File: config.mk
export PLATFORM = asap7
export DESIGN_NAME = pc_sequencer
export DESIGN_NICKNAME = d
export VERILOG_FILES = /design/src/rtl/pc_sequencer.sv
export SDC_FILE = /design/constraint.sdc
export NUM_CORES = 1
export LEC_CHECK = 0
export ABC_AREA = 1
export BUFFER_PORTS_ARGS = -buffer_cell BUFx2_ASAP7_75t_R
export CORE_MARGIN = 1
export CORE_UTILIZATION = 63
export CORNER = TC
export CTS_CLUSTER_SIZE = 25
export DETAILED_ROUTE_END_ITERATION = 10
export PLACE_DENSITY = 0.9
export SYNTH_ARGS = -nofsm -noshare
export SYNTH_HDL_FRONTEND = slang
export SYNTH_SLANG_ARGS = --single-unit
File: constraint.sdc
# times in ps, capacitances in fF
create_clock -name clock -period 710 [get_ports clock]
set_clock_uncertainty 5 [all_clocks]
set_input_delay 71 -clock clock [delete_from_list [all_inputs] [get_ports clock]]
set_output_delay 71 -clock clock [all_outputs]
set_load 3 [all_outputs]
File: src/rtl/pc_sequencer.sv
// rtl/pc_sequencer.sv - program counter sequencer with relative/absolute branches and a return stack
module pc_sequencer #(
  parameter int PC_W        = 9,
  parameter int OFF_W       = 8,
  parameter int STACK_DEPTH = 4
) (
  input  logic                               clock,
  input  logic                               reset_n,
  input  logic                               start,
  input  logic [PC_W-1:0]                    start_addr,
  input  logic [PC_W-1:0]                    done_addr,
  input  logic                               next_ins,
  input  logic                               branch,
  input  logic [OFF_W-1:0]                   offset,
  input  logic                               jump_abs,
  input  logic [PC_W-1:0]                    target_abs,
  input  logic                               call,
  input  logic                               ret,
  output logic [PC_W-1:0]                    pc,
  output logic                               done,
  output logic                               stack_err,
  output logic [$clog2(STACK_DEPTH+1)-1:0]   depth
);

  localparam int DW = $clog2(STACK_DEPTH + 1);
  // Stack index width; at least one bit so a single-entry stack still has an address.
  localparam int AW = (STACK_DEPTH > 1) ? $clog2(STACK_DEPTH) : 1;
  localparam logic [DW-1:0] DEPTH_FULL = DW'(STACK_DEPTH);

  typedef enum logic [1:0] {
    S_IDLE = 2'd0,
    S_RUN  = 2'd1,
    S_DONE = 2'd2
  } state_t;

  state_t            r_state;
  state_t            w_state_nxt;
  logic [PC_W-1:0]   r_pc;
  logic [PC_W-1:0]   w_pc_nxt;
  logic [DW-1:0]     r_depth;
  logic [DW-1:0]     w_depth_nxt;
  logic              r_err;
  logic              w_err_nxt;
  logic              w_push;

  // Entry contents are never reset: they are only read below the occupancy mark.
  logic [PC_W-1:0]   r_stack [2**AW];

  logic [PC_W-1:0]   w_pc_inc;
  logic [PC_W-1:0]   w_off_ext;
  logic [PC_W-1:0]   w_pc_branch;
  logic [DW-1:0]     w_top_pos;
  logic [AW-1:0]     w_top_idx;
  logic [AW-1:0]     w_push_idx;

  assign w_pc_inc    = r_pc + PC_W'(1);
  assign w_off_ext   = PC_W'($signed(offset));
  assign w_pc_branch = w_pc_inc + w_off_ext;
  assign w_top_pos   = r_depth - DW'(1);
  assign w_top_idx   = w_top_pos[AW-1:0];
  assign w_push_idx  = r_depth[AW-1:0];

  assign pc        = r_pc;
  assign done      = (r_state == S_DONE);
  assign stack_err = r_err;
  assign depth     = r_depth;

  // Next-state decode: start overrides everything, then per-state control priority.
  always_comb begin
    w_state_nxt = r_state;
    w_pc_nxt    = r_pc;
    w_depth_nxt = r_depth;
    w_err_nxt   = r_err;
    w_push      = 1'b0;
    if (start) begin
      w_state_nxt = S_RUN;
      w_pc_nxt    = start_addr;
      w_depth_nxt = '0;
      w_err_nxt   = 1'b0;
    end else begin
      case (r_state)
        S_RUN: begin
          if (r_pc == done_addr) begin
            w_state_nxt = S_DONE;
          end else if (next_ins) begin
            if (ret) begin
              if (r_depth == '0) begin
                w_err_nxt   = 1'b1;
                w_state_nxt = S_DONE;
              end else begin
                w_pc_nxt    = r_stack[w_top_idx];
                w_depth_nxt = r_depth - DW'(1);
              end
            end else if (call) begin
              if (r_depth == DEPTH_FULL) begin
                w_err_nxt   = 1'b1;
                w_state_nxt = S_DONE;
              end else begin
                w_push      = 1'b1;
                w_pc_nxt    = target_abs;
                w_depth_nxt = r_depth + DW'(1);
              end
            end else if (jump_abs) begin
              w_pc_nxt = target_abs;
            end else if (branch) begin
              w_pc_nxt = w_pc_branch;
            end else begin
              w_pc_nxt = w_pc_inc;
            end
          end
        end
        default: begin
          // IDLE and DONE hold everything until start or reset.
        end
      endcase
    end
  end

  // Control state registers with synchronous active-low reset.
  always_ff @(posedge clock) begin
    if (!reset_n) begin
      r_state <= S_IDLE;
      r_pc    <= '0;
      r_depth <= '0;
      r_err   <= 1'b0;
    end else begin
      r_state <= w_state_nxt;
      r_pc    <= w_pc_nxt;
      r_depth <= w_depth_nxt;
      r_err   <= w_err_nxt;
    end
  end

  // Return-address write on a successful call.
  always_ff @(posedge clock) begin
    if (reset_n && w_push) begin
      r_stack[w_push_idx] <= w_pc_inc;
    end
  end

endmodule
File: asap7_excerpts/config.mk
# Excerpt of asap7/config.mk
# The design's config.mk overrides what is set with ?=.
export DONT_USE_CELLS          = *x1p*_ASAP7* *xp*_ASAP7*
export DONT_USE_CELLS          += SDF* ICG*
export PLACE_DENSITY ?= 0.60
export MIN_ROUTING_LAYER       ?= M2
export MIN_CLK_ROUTING_LAYER   ?= M4
export MAX_ROUTING_LAYER       ?= M7
File: asap7_excerpts/tech.lef
# Excerpt of asap7/lef/asap7_tech_1x_201209.lef
LAYER M2
  TYPE ROUTING ;
  DIRECTION HORIZONTAL ;
  WIDTH 0.018 ;
  PITCH 0.045 0.036 ;
END M2
LAYER M3
  TYPE ROUTING ;
  DIRECTION VERTICAL ;
  PITCH 0.036 ;
  WIDTH 0.018 ;
END M3
LAYER M4
  TYPE ROUTING ;
  DIRECTION HORIZONTAL ;
  PITCH 0.048 ;
  WIDTH 0.024 ;
END M4
LAYER M5
  TYPE ROUTING ;
  DIRECTION VERTICAL ;
  PITCH 0.048 ;
  WIDTH 0.024 ;
END M5
LAYER M6
  TYPE ROUTING ;
  DIRECTION HORIZONTAL ;
  PITCH 0.064 ;
  WIDTH 0.032 ;
END M6
LAYER M7
  TYPE ROUTING ;
  DIRECTION VERTICAL ;
  PITCH 0.064 ;
  WIDTH 0.032 ;
  TYPE ROUTING ;
  DIRECTION VERTICAL ;
END M7
# Excerpt of asap7/lef/asap7sc7p5t_28_R_1x_220121a.lef
SITE asap7sc7p5t
  CLASS CORE ;
  SIZE 0.054 BY 0.270 ;
END asap7sc7p5t
File: asap7_excerpts/setRC.tcl
# Excerpt of asap7/setRC.tcl
# Resistance in kohm and capacitance in fF, per um of wire. Final timing uses extracted values instead.
set_layer_rc -layer M2 -resistance 4.62311E-02 -capacitance 1.84542E-01
set_layer_rc -layer M3 -resistance 3.63251E-02 -capacitance 1.53955E-01
set_layer_rc -layer M4 -resistance 2.03083E-02 -capacitance 1.89434E-01
set_layer_rc -layer M5 -resistance 1.93005E-02 -capacitance 1.71593E-01
set_layer_rc -layer M6 -resistance 1.18619E-02 -capacitance 1.76146E-01
set_layer_rc -layer M7 -resistance 1.25311E-02 -capacitance 1.47030E-01
set_wire_rc -signal -resistance 3.23151E-02 -capacitance 1.73323E-01
set_wire_rc -clock -resistance 5.13971E-02 -capacitance 1.44549E-01
File: asap7_excerpts/cells.lib
/* Excerpt of the cell library that the flow read, with its values unchanged. Cells: for some kinds
   of gate, the type with the most instances after synthesis. Some cells of the worst setup path
   after synthesis are included. Some of that path's arcs have their delay table, with only the
   index points near the path's slews and loads. Of an arc's conditions, only those that set its
   delay on the path are kept. Further tables are examples, with their first few index points only.
   All files have the units and conditions of the first. Everything else is left out. */
/* asap7/lib/NLDM/asap7sc7p5t_AO_RVT_TT_nldm_211120.lib.gz */
library (asap7sc7p5t_AO_RVT_TT_nldm_211120) {
  delay_model : table_lookup;
  capacitive_load_unit (1,ff);
  leakage_power_unit : "1pW";
  time_unit : "1ps";
  voltage_unit : "1V";
  input_threshold_pct_fall : 50;
  input_threshold_pct_rise : 50;
  nom_temperature : 25;
  nom_voltage : 0.7;
  output_threshold_pct_fall : 50;
  output_threshold_pct_rise : 50;
  slew_lower_threshold_pct_fall : 10;
  slew_lower_threshold_pct_rise : 10;
  slew_upper_threshold_pct_fall : 90;
  slew_upper_threshold_pct_rise : 90;
  operating_conditions (PVT_0P7V_25C) {
    process : 1;
    temperature : 25;
    voltage : 0.7;
  }
  lu_table_template (delay_template_7x7_x1) {
    variable_1 : input_net_transition;
    variable_2 : total_output_net_capacitance;
  }
  power_lut_template (power_template_7x7_x1) {
    variable_1 : input_transition_time;
    variable_2 : total_output_net_capacitance;
  }
  cell (AO21x1_ASAP7_75t_R) {
    area : 0.08748;
    leakage_power () {
      value : 121.333;
    }
    pin (Y) {
      direction : output;
      function : "(A1 * A2) + (B)";
      max_capacitance : 46.08;
      timing () {
        related_pin : "A2";
        timing_sense : positive_unate;
        timing_type : combinational;
        cell_fall (delay_template_7x7_x1) {
          index_1 ("20, 40");
          index_2 ("0.72, 1.44");
          values ( \
            "23.3386, 26.3504", \
            "28.2761, 31.4172" \
          );
        }
      }
      internal_power () {
        related_pin : "B";
        when : "(!A1 * !A2)";
        rise_power (power_template_7x7_x1) {
          index_1 ("5, 10");
          index_2 ("0.72, 1.44, 2.88");
          values ( \
            "0.101072, 0.105126, 0.108445", \
            "0.096912, 0.100737, 0.104178" \
          );
        }
      }
    }
    pin (A1) {
      direction : input;
      capacitance : 0.556025;
    }
    pin (A2) {
      direction : input;
      capacitance : 0.57002;
    }
    pin (B) {
      direction : input;
      capacitance : 0.570737;
    }
  }
}
/* asap7/lib/NLDM/asap7sc7p5t_INVBUF_RVT_TT_nldm_220122.lib.gz */
library (asap7sc7p5t_INVBUF_RVT_TT_nldm_211120) {
  cell (INVx1_ASAP7_75t_R) {
    area : 0.04374;
    leakage_power () {
      value : 51.1588;
    }
    pin (Y) {
      direction : output;
      function : "!A";
      max_capacitance : 46.08;
    }
    pin (A) {
      direction : input;
      capacitance : 0.619928;
    }
  }
}
/* asap7/lib/NLDM/asap7sc7p5t_OA_RVT_TT_nldm_211120.lib.gz */
library (asap7sc7p5t_OA_RVT_TT_nldm_211120) {
  lu_table_template (delay_template_7x7_x1) {
    variable_1 : input_net_transition;
    variable_2 : total_output_net_capacitance;
  }
  cell (OA211x2_ASAP7_75t_R) {
    area : 0.11664;
    pin (Y) {
      direction : output;
      function : "(A1 * B * C) + (A2 * B * C)";
      max_capacitance : 92.16;
      timing () {
        related_pin : "B";
        timing_sense : positive_unate;
        timing_type : combinational;
        when : "(A1 * A2 * C)";
        cell_fall (delay_template_7x7_x1) {
          index_1 ("5, 10");
          index_2 ("1.44, 2.88");
          values ( \
            "35.09, 39.0991", \
            "36.8354, 40.8781" \
          );
        }
      }
    }
    pin (A1) {
      direction : input;
      capacitance : 0.488092;
    }
    pin (A2) {
      direction : input;
      capacitance : 0.516908;
    }
    pin (B) {
      direction : input;
      capacitance : 0.393812;
    }
    pin (C) {
      direction : input;
      capacitance : 0.404454;
    }
  }
}
/* asap7/lib/NLDM/asap7sc7p5t_SEQ_RVT_TT_nldm_220123.lib */
library (asap7sc7p5t_SEQ_RVT_TT_nldm_220123) {
  lu_table_template (delay_template_7x7) {
    variable_1 : input_net_transition;
    variable_2 : total_output_net_capacitance;
  }
  power_lut_template (passive_power_template_7x1) {
    variable_1 : input_transition_time;
  }
  cell (DFFHQNx1_ASAP7_75t_R) {
    area : 0.2916;
    leakage_power () {
      value : 229.737;
    }
    pin (QN) {
      direction : output;
      function : "IQN";
      max_capacitance : 46.08;
      timing () {
        related_pin : "CLK";
        timing_sense : non_unate;
        timing_type : rising_edge;
        cell_rise (delay_template_7x7) {
          index_1 ("5, 10, 20");
          index_2 ("2.88, 5.76");
          values ( \
            "59.6949, 73.0025", \
            "61.4278, 74.7336", \
            "64.6866, 77.9935" \
          );
        }
      }
    }
    pin (CLK) {
      direction : input;
      capacitance : 0.474736;
      internal_power () {
        when : "(!D * !QN)";
        fall_power (passive_power_template_7x1) {
          index_1 ("5, 10, 20");
          values ( \
            "0.573837, 0.570405, 0.564506" \
          );
        }
      }
    }
    pin (D) {
      direction : input;
      capacitance : 0.558822;
    }
    ff (IQN,IQNN) {
      clocked_on : "CLK";
      next_state : "!D";
    }
  }
}
/* asap7/lib/NLDM/asap7sc7p5t_SIMPLE_RVT_TT_nldm_211120.lib.gz */
library (asap7sc7p5t_SIMPLE_RVT_TT_nldm_211120) {
  lu_table_template (delay_template_7x7_x1) {
    variable_1 : input_net_transition;
    variable_2 : total_output_net_capacitance;
  }
  cell (FAx1_ASAP7_75t_R) {
    area : 0.20412;
    pin (CON) {
      direction : output;
      function : "(!A * !B) + (!A * !CI) + (!B * !CI)";
      max_capacitance : 46.08;
    }
    pin (SN) {
      direction : output;
      function : "(A * B * !CI) + (A * !B * CI) + (!A * B * CI) + (!A * !B * !CI)";
      max_capacitance : 46.08;
      timing () {
        related_pin : "CON";
        timing_sense : negative_unate;
        timing_type : combinational_fall;
        when : "(A * B * !CI)";
        cell_fall (delay_template_7x7_x1) {
          index_1 ("40, 80, 160");
          index_2 ("0.72, 1.44");
          values ( \
            "18.2866, 23.1746", \
            "23.8213, 30.5483", \
            "30.8099, 39.9598" \
          );
        }
      }
    }
    pin (A) {
      direction : input;
      capacitance : 1.82696;
    }
    pin (B) {
      direction : input;
      capacitance : 1.99671;
    }
    pin (CI) {
      direction : input;
      capacitance : 1.49446;
    }
  }
  cell (NOR2x1_ASAP7_75t_R) {
    area : 0.08748;
    leakage_power () {
      value : 82.0628;
    }
    pin (Y) {
      direction : output;
      function : "(!A * !B)";
      max_capacitance : 46.08;
    }
    pin (A) {
      direction : input;
      capacitance : 1.00136;
    }
    pin (B) {
      direction : input;
      capacitance : 1.01718;
    }
  }
  cell (NOR2x2_ASAP7_75t_R) {
    area : 0.1458;
    pin (Y) {
      direction : output;
      function : "(!A * !B)";
      max_capacitance : 92.16;
      timing () {
        related_pin : "A";
        timing_sense : negative_unate;
        timing_type : combinational;
        cell_fall (delay_template_7x7_x1) {
          index_1 ("40, 80");
          index_2 ("2.88, 5.76, 11.52");
          values ( \
            "21.9103, 27.9938, 37.7915", \
            "29.2631, 37.7358, 50.7992" \
          );
        }
      }
    }
    pin (A) {
      direction : input;
      capacitance : 1.93079;
    }
    pin (B) {
      direction : input;
      capacitance : 2.05083;
    }
  }
  cell (OR3x1_ASAP7_75t_R) {
    area : 0.08748;
    leakage_power () {
      value : 98.7865;
    }
    pin (Y) {
      direction : output;
      function : "(A) + (B) + (C)";
      max_capacitance : 46.08;
    }
    pin (A) {
      direction : input;
      capacitance : 0.591509;
    }
    pin (B) {
      direction : input;
      capacitance : 0.553062;
    }
    pin (C) {
      direction : input;
      capacitance : 0.553348;
    }
  }
}
### Cells and area after synthesis, for the excerpt's cell types

Instances and area
* AO21x1: count 60, area of all instances 5.249 µm²
* NOR2x1: count 58, area of all instances 5.074 µm²
* DFFHQNx1: count 51, area of all instances 14.872 µm²
* INVx1: count 48, area of all instances 2.100 µm²
* OR3x1: count 40, area of all instances 3.499 µm²
* OA211x2: count 3, area of all instances 0.350 µm²
* NOR2x2: count 2, area of all instances 0.292 µm²
* FAx1: count 1, area of all instances 0.204 µm²
* other types (25): count 172, area of all instances 20.339 µm²
* all cells: count 435, area of all instances 51.978 µm²

### Cell delays on the worst setup path before layout

Ideal clock, no wire load.

* kind: register to register
* clock arrival at the launching flip-flop: 0.0 ps

Arcs
* DFFHQNx1: arc CLK to QN, transitions rise to rise, input transition 0.0 ps, load 5.03 fF, arc delay 67.9 ps, arrival at the output 67.9 ps
* NOR2x2: arc A to Y, transitions rise to fall, input transition 54.7 ps, load 4.61 fF, arc delay 28.8 ps, arrival at the output 96.7 ps
* XOR2x2: arc A to Y, transitions fall to rise, input transition 30.6 ps, load 3.20 fF, arc delay 44.3 ps, arrival at the output 141.0 ps
* INVx1: arc A to Y, transitions rise to fall, input transition 20.6 ps, load 4.19 fF, arc delay 22.8 ps, arrival at the output 163.8 ps
* FAx1: arc B to CON, transitions fall to rise, input transition 31.3 ps, load 0.97 fF, arc delay 30.8 ps, arrival at the output 194.6 ps
* FAx1: arc CON to SN, transitions rise to fall, input transition 40.6 ps, load 0.57 fF, arc delay 17.3 ps, arrival at the output 211.9 ps
* AO21x1: arc A2 to Y, transitions fall to fall, input transition 25.2 ps, load 0.57 fF, arc delay 24.0 ps, arrival at the output 235.9 ps
* AO21x1: arc B to Y, transitions fall to fall, input transition 10.0 ps, load 0.39 fF, arc delay 20.6 ps, arrival at the output 256.5 ps
* OA211x2: arc B to Y, transitions fall to fall, input transition 8.5 ps, load 0.59 fF, arc delay 33.9 ps, arrival at the output 290.5 ps
* OR3x1: arc A to Y, transitions fall to fall, input transition 12.7 ps, load 0.88 fF, arc delay 28.4 ps, arrival at the output 318.8 ps
* AOI221x1: arc B1 to Y, transitions fall to rise, input transition 13.1 ps, load 0.56 fF, arc delay 14.2 ps, arrival at the output 333.1 ps

* data arrival time: 333.1 ps
* data required time: 685.8 ps
* path slack: 352.7 ps

==> results.sh <==
export IMPL_run_status="complete, no violations"
export IMPL_seq_area_frac_synth=0.286
export IMPL_synth_cells_most_frequent="AO21x1_ASAP7_75t_R, NOR2x1_ASAP7_75t_R, DFFHQNx1_ASAP7_75t_R, INVx1_ASAP7_75t_R, OR3x1_ASAP7_75t_R"
export IMPL_drive_above_1_share=0.260
export IMPL_syn_area_per_cell_um2=0.119
export IMPL_worst_skew_pair_late_latency_ps=60
export IMPL_synthMostInstantiatedCell="AO21x1_ASAP7_75t_R"
export IMPL_maxCapViolations=0
export IMPL_cp_cell_sequence="AND2x4, NAND2x1, NOR2x1, INVx1, AND2x2, INVx1, OA21x2, OR3x1, AND2x2, INVx1, OA21x2, OAI21x1, AOI21x1"
export IMPL_tritoncts_num_sinks=51
export IMPL_final_min_clock_period_ps=456
export IMPL_cts_repair_resizes=0
export IMPL_final_core_utilization=0.704
export IMPL_clockRootBuffer="BUFx2_ASAP7_75t_R"
export IMPL_criticalPathCategory="flip-flop to flip-flop"
export IMPL_post_drt_wl_per_cell_um=1.91
export IMPL_detailroute_via_count=3855
export IMPL_grt_setup_unrepaired="no"
export IMPL_cp_end_kind="flip-flop"
export IMPL_part_of_the_power_in_registers=0.500
export IMPL_layout_area_overhead_vs_synth_pct=8.75
export IMPL_net_switching_power_uw=66.2
export IMPL_worst_ep_required_time_ps=754
export IMPL_drt_vias_per_instance=7.06
export IMPL_fmaxAchievable_ghz=2.19
export IMPL_numPortBuffers=56
export IMPL_async_reset_ff_frac=0
export IMPL_slew_headroom=0.457
export IMPL_post_cts_hold_buffer_count=0
export IMPL_worst_ir_drop_vdd_mv=1.01
export IMPL_combPwrFrac=0.293
export IMPL_clockPowerShare=0.207
export IMPL_wl_um=1040
export IMPL_internal_power_uw=133
export IMPL_startpoint_type="flip-flop"
export IMPL_placementRows=33
export IMPL_design_final_nets=523
export IMPL_htree_num_levels=2
export IMPL_synth_cell_types=33
export IMPL_fillerInstances=427
export IMPL_synth_top_cells_by_area="DFFHQNx1_ASAP7_75t_R, AO21x1_ASAP7_75t_R, NOR2x1_ASAP7_75t_R, OR3x1_ASAP7_75t_R, AOI21x1_ASAP7_75t_R"
export IMPL_cpMaxStageDelayCell="DFFHQNx1_ASAP7_75t_R"
export IMPL_timing_setup_tns_ps=0
export IMPL_place_hpwl_um=825
export IMPL_cts_tree="done"
export IMPL_postSynthCellCount=435
export IMPL_remaining_drc_errors=0
export IMPL_cp_max_fo=24
export IMPL_number_of_setup_violations_in_the_final_report=0
export IMPL_critPathMostFrequentCell="INVx1_ASAP7_75t_R"
export IMPL_fp_dieH_um=11.1
export IMPL_cp_arrival_ps=500
export IMPL_drtAntennaViolNets=0
export IMPL_die_area_um2=123
export IMPL_syn_num_nets=479
export IMPL_crit_buf_inv=3
export IMPL_slowest_delay_ps=125
export IMPL_io_pins=57
export IMPL_cts_max_path_buffers=2
export IMPL_netlist_top_cell_by_area="DFFHQNx1_ASAP7_75t_R"
export IMPL_routabilityCongestion=0.563
export IMPL_timing_worst_slew_pin_value_ps=174
export IMPL_yosys_warnings=1
export IMPL_placeableCoreArea_um2=80.4
export IMPL_synth_cell_area_um2=52.0
export IMPL_post_cts_setup_buffer_count=0
export IMPL_clkSlewWorstSetupHoldPaths_ps=50
export IMPL_ys_seq_elements=51
export IMPL_hp_class="primary input to flip-flop"
export IMPL_sw_frac_of_total=0.332
export IMPL_num_antenna_cells=0
export IMPL_p_leak_nw=46.6
export IMPL_drt_iter0_markers=69
export IMPL_pwr_density_cell_nw_per_um2=3520
export IMPL_grt_usage=0.106
export IMPL_top_reg_cell_synth="DFFHQNx1_ASAP7_75t_R"
export IMPL_cts_buffers_inserted=5
export IMPL_grt_first_pass_wirelength_um=1680
export IMPL_synth_top_cell_area_share=0.286
export IMPL_first_pass_detailed_route_iteration_total=4
export IMPL_timing_hold_violations_final=0
export IMPL_crit_family="simple AND/OR/NAND/NOR gates"
export IMPL_grt_max_degree=25
export IMPL_grt_overflow_total=0
export IMPL_final_period_utilization=0.642
export IMPL_start_util=0.647
export IMPL_floorplan_die_width_um=11.1
export IMPL_first_global_vias=3726
export IMPL_final_max_slew_viol_count=0
-- layer usage --
layer | up-vias | routed length (µm) | GRT usage
M6 | 0 | 0 | 0
M1 | 1535 | - | -
M4 | 50 | 96 | 0.0204
M5 | 0 | 45 | 0.0348
M2 | 2023 | 384 | 0.236
M3 | 247 | 516 | 0.221
M7 | - | 0 | 0
-- power by group through the flow --
stage	logic [mW]	registers, mW	clock network [mW]
4_1_cts	0.0582	0.0996	0.0410
3_3_place_gp	0.0572	0.103	0
6_report	0.0583	0.0997	0.0412
5_1_grt	0.0608	0.100	0.0429
3_5_place_dp	0.0581	0.103	0
2_1_floorplan	0.0502	0.101	0
-- metrics by stage --
stage	power [mW]	cell area, µm²	cells	worst slack [ps]	hold slack (ps)
floorplan	0.152	52.0	435	353	60.5
global placement	0.161	55.9	538	272	61.9
detailed placement	0.162	55.9	538	264	62.6
CTS	0.199	56.5	546	260	21.4
global route	0.204	56.5	546	244	19.7
finish	0.199	56.5	546	254	21.9
-- sequential cells by signal, summed over array words and instances, names as in the netlist --
signal / flops
depth: 3
r_state: 2
pc: 9
stack_err: 1
r_stack: 36
-- layout by cell type (no fill, tap or decap), types with 8 or more instances in the layout --
cell type	Yosys	final
AO21x1_ASAP7_75t_R	60	60
AOI21x1_ASAP7_75t_R	25	25
OAI21x1_ASAP7_75t_R	15	15
INVx1_ASAP7_75t_R	48	48
XOR2x2_ASAP7_75t_R	12	12
NAND2x1_ASAP7_75t_R	21	21
OA21x2_ASAP7_75t_R	14	14
NOR2x1_ASAP7_75t_R	58	58
DFFHQNx1_ASAP7_75t_R	51	51
OR3x1_ASAP7_75t_R	40	40
AND2x2_ASAP7_75t_R	9	9
AND3x1_ASAP7_75t_R	14	14
XNOR2x2_ASAP7_75t_R	8	8
BUFx2_ASAP7_75t_R	7	61
-- path summary, 6_finish.rpt --
| kind | from | end | slack (ps) | depth (start not counted) |
|---|---|---|---|---|
| setup / recovery | depth[0]$_SDFFE_PP0P_ | pc[7]$_SDFFE_PN0P_ | 254 | 13 |
| setup reg to reg | depth[0]$_SDFFE_PP0P_ | pc[7]$_SDFFE_PN0P_ | 254 | 13 |
| hold / removal | start_addr[5] | pc[5]$_SDFFE_PN0P_ | 22 | 3 |
| hold reg to reg | r_stack[3][5]$_DFFE_PP_ | r_stack[3][5]$_DFFE_PP_ | 62 | 2 |
-- cells by family after synthesis --
family	after synthesis	synth area share
AND/OR/NAND/NOR	165	0.302
AO/OA/AOI/OAI	122	0.243
buffers and inverters	70	0.0847
flip-flops	51	0.286
XOR/XNOR	24	0.0752
adder cells (fa/ha/maj)	3	0.00898
-- cell type report --
type	instances	area [µm²]	share of cell area
well taps	66	1.92	0.0340
inverters	51	2.27	0.0402
clock inverters	2	0.190	0.00335
multi-input cells	314	32.7	0.579
repair buffers	56	4.08	0.0722
flip-flops and latches	51	14.9	0.263
clock buffers	6	0.481	0.00851
-- worst reg2reg max path, delay by kind of cell (launching register included) --
kind	cells	stage delay, ps
AOI/OAI and AO/OA	4	71
buffers and inverters	3	54
DFF	1	125
and+or+nand+nor	6	190
(Power assumes the default switching activity.)
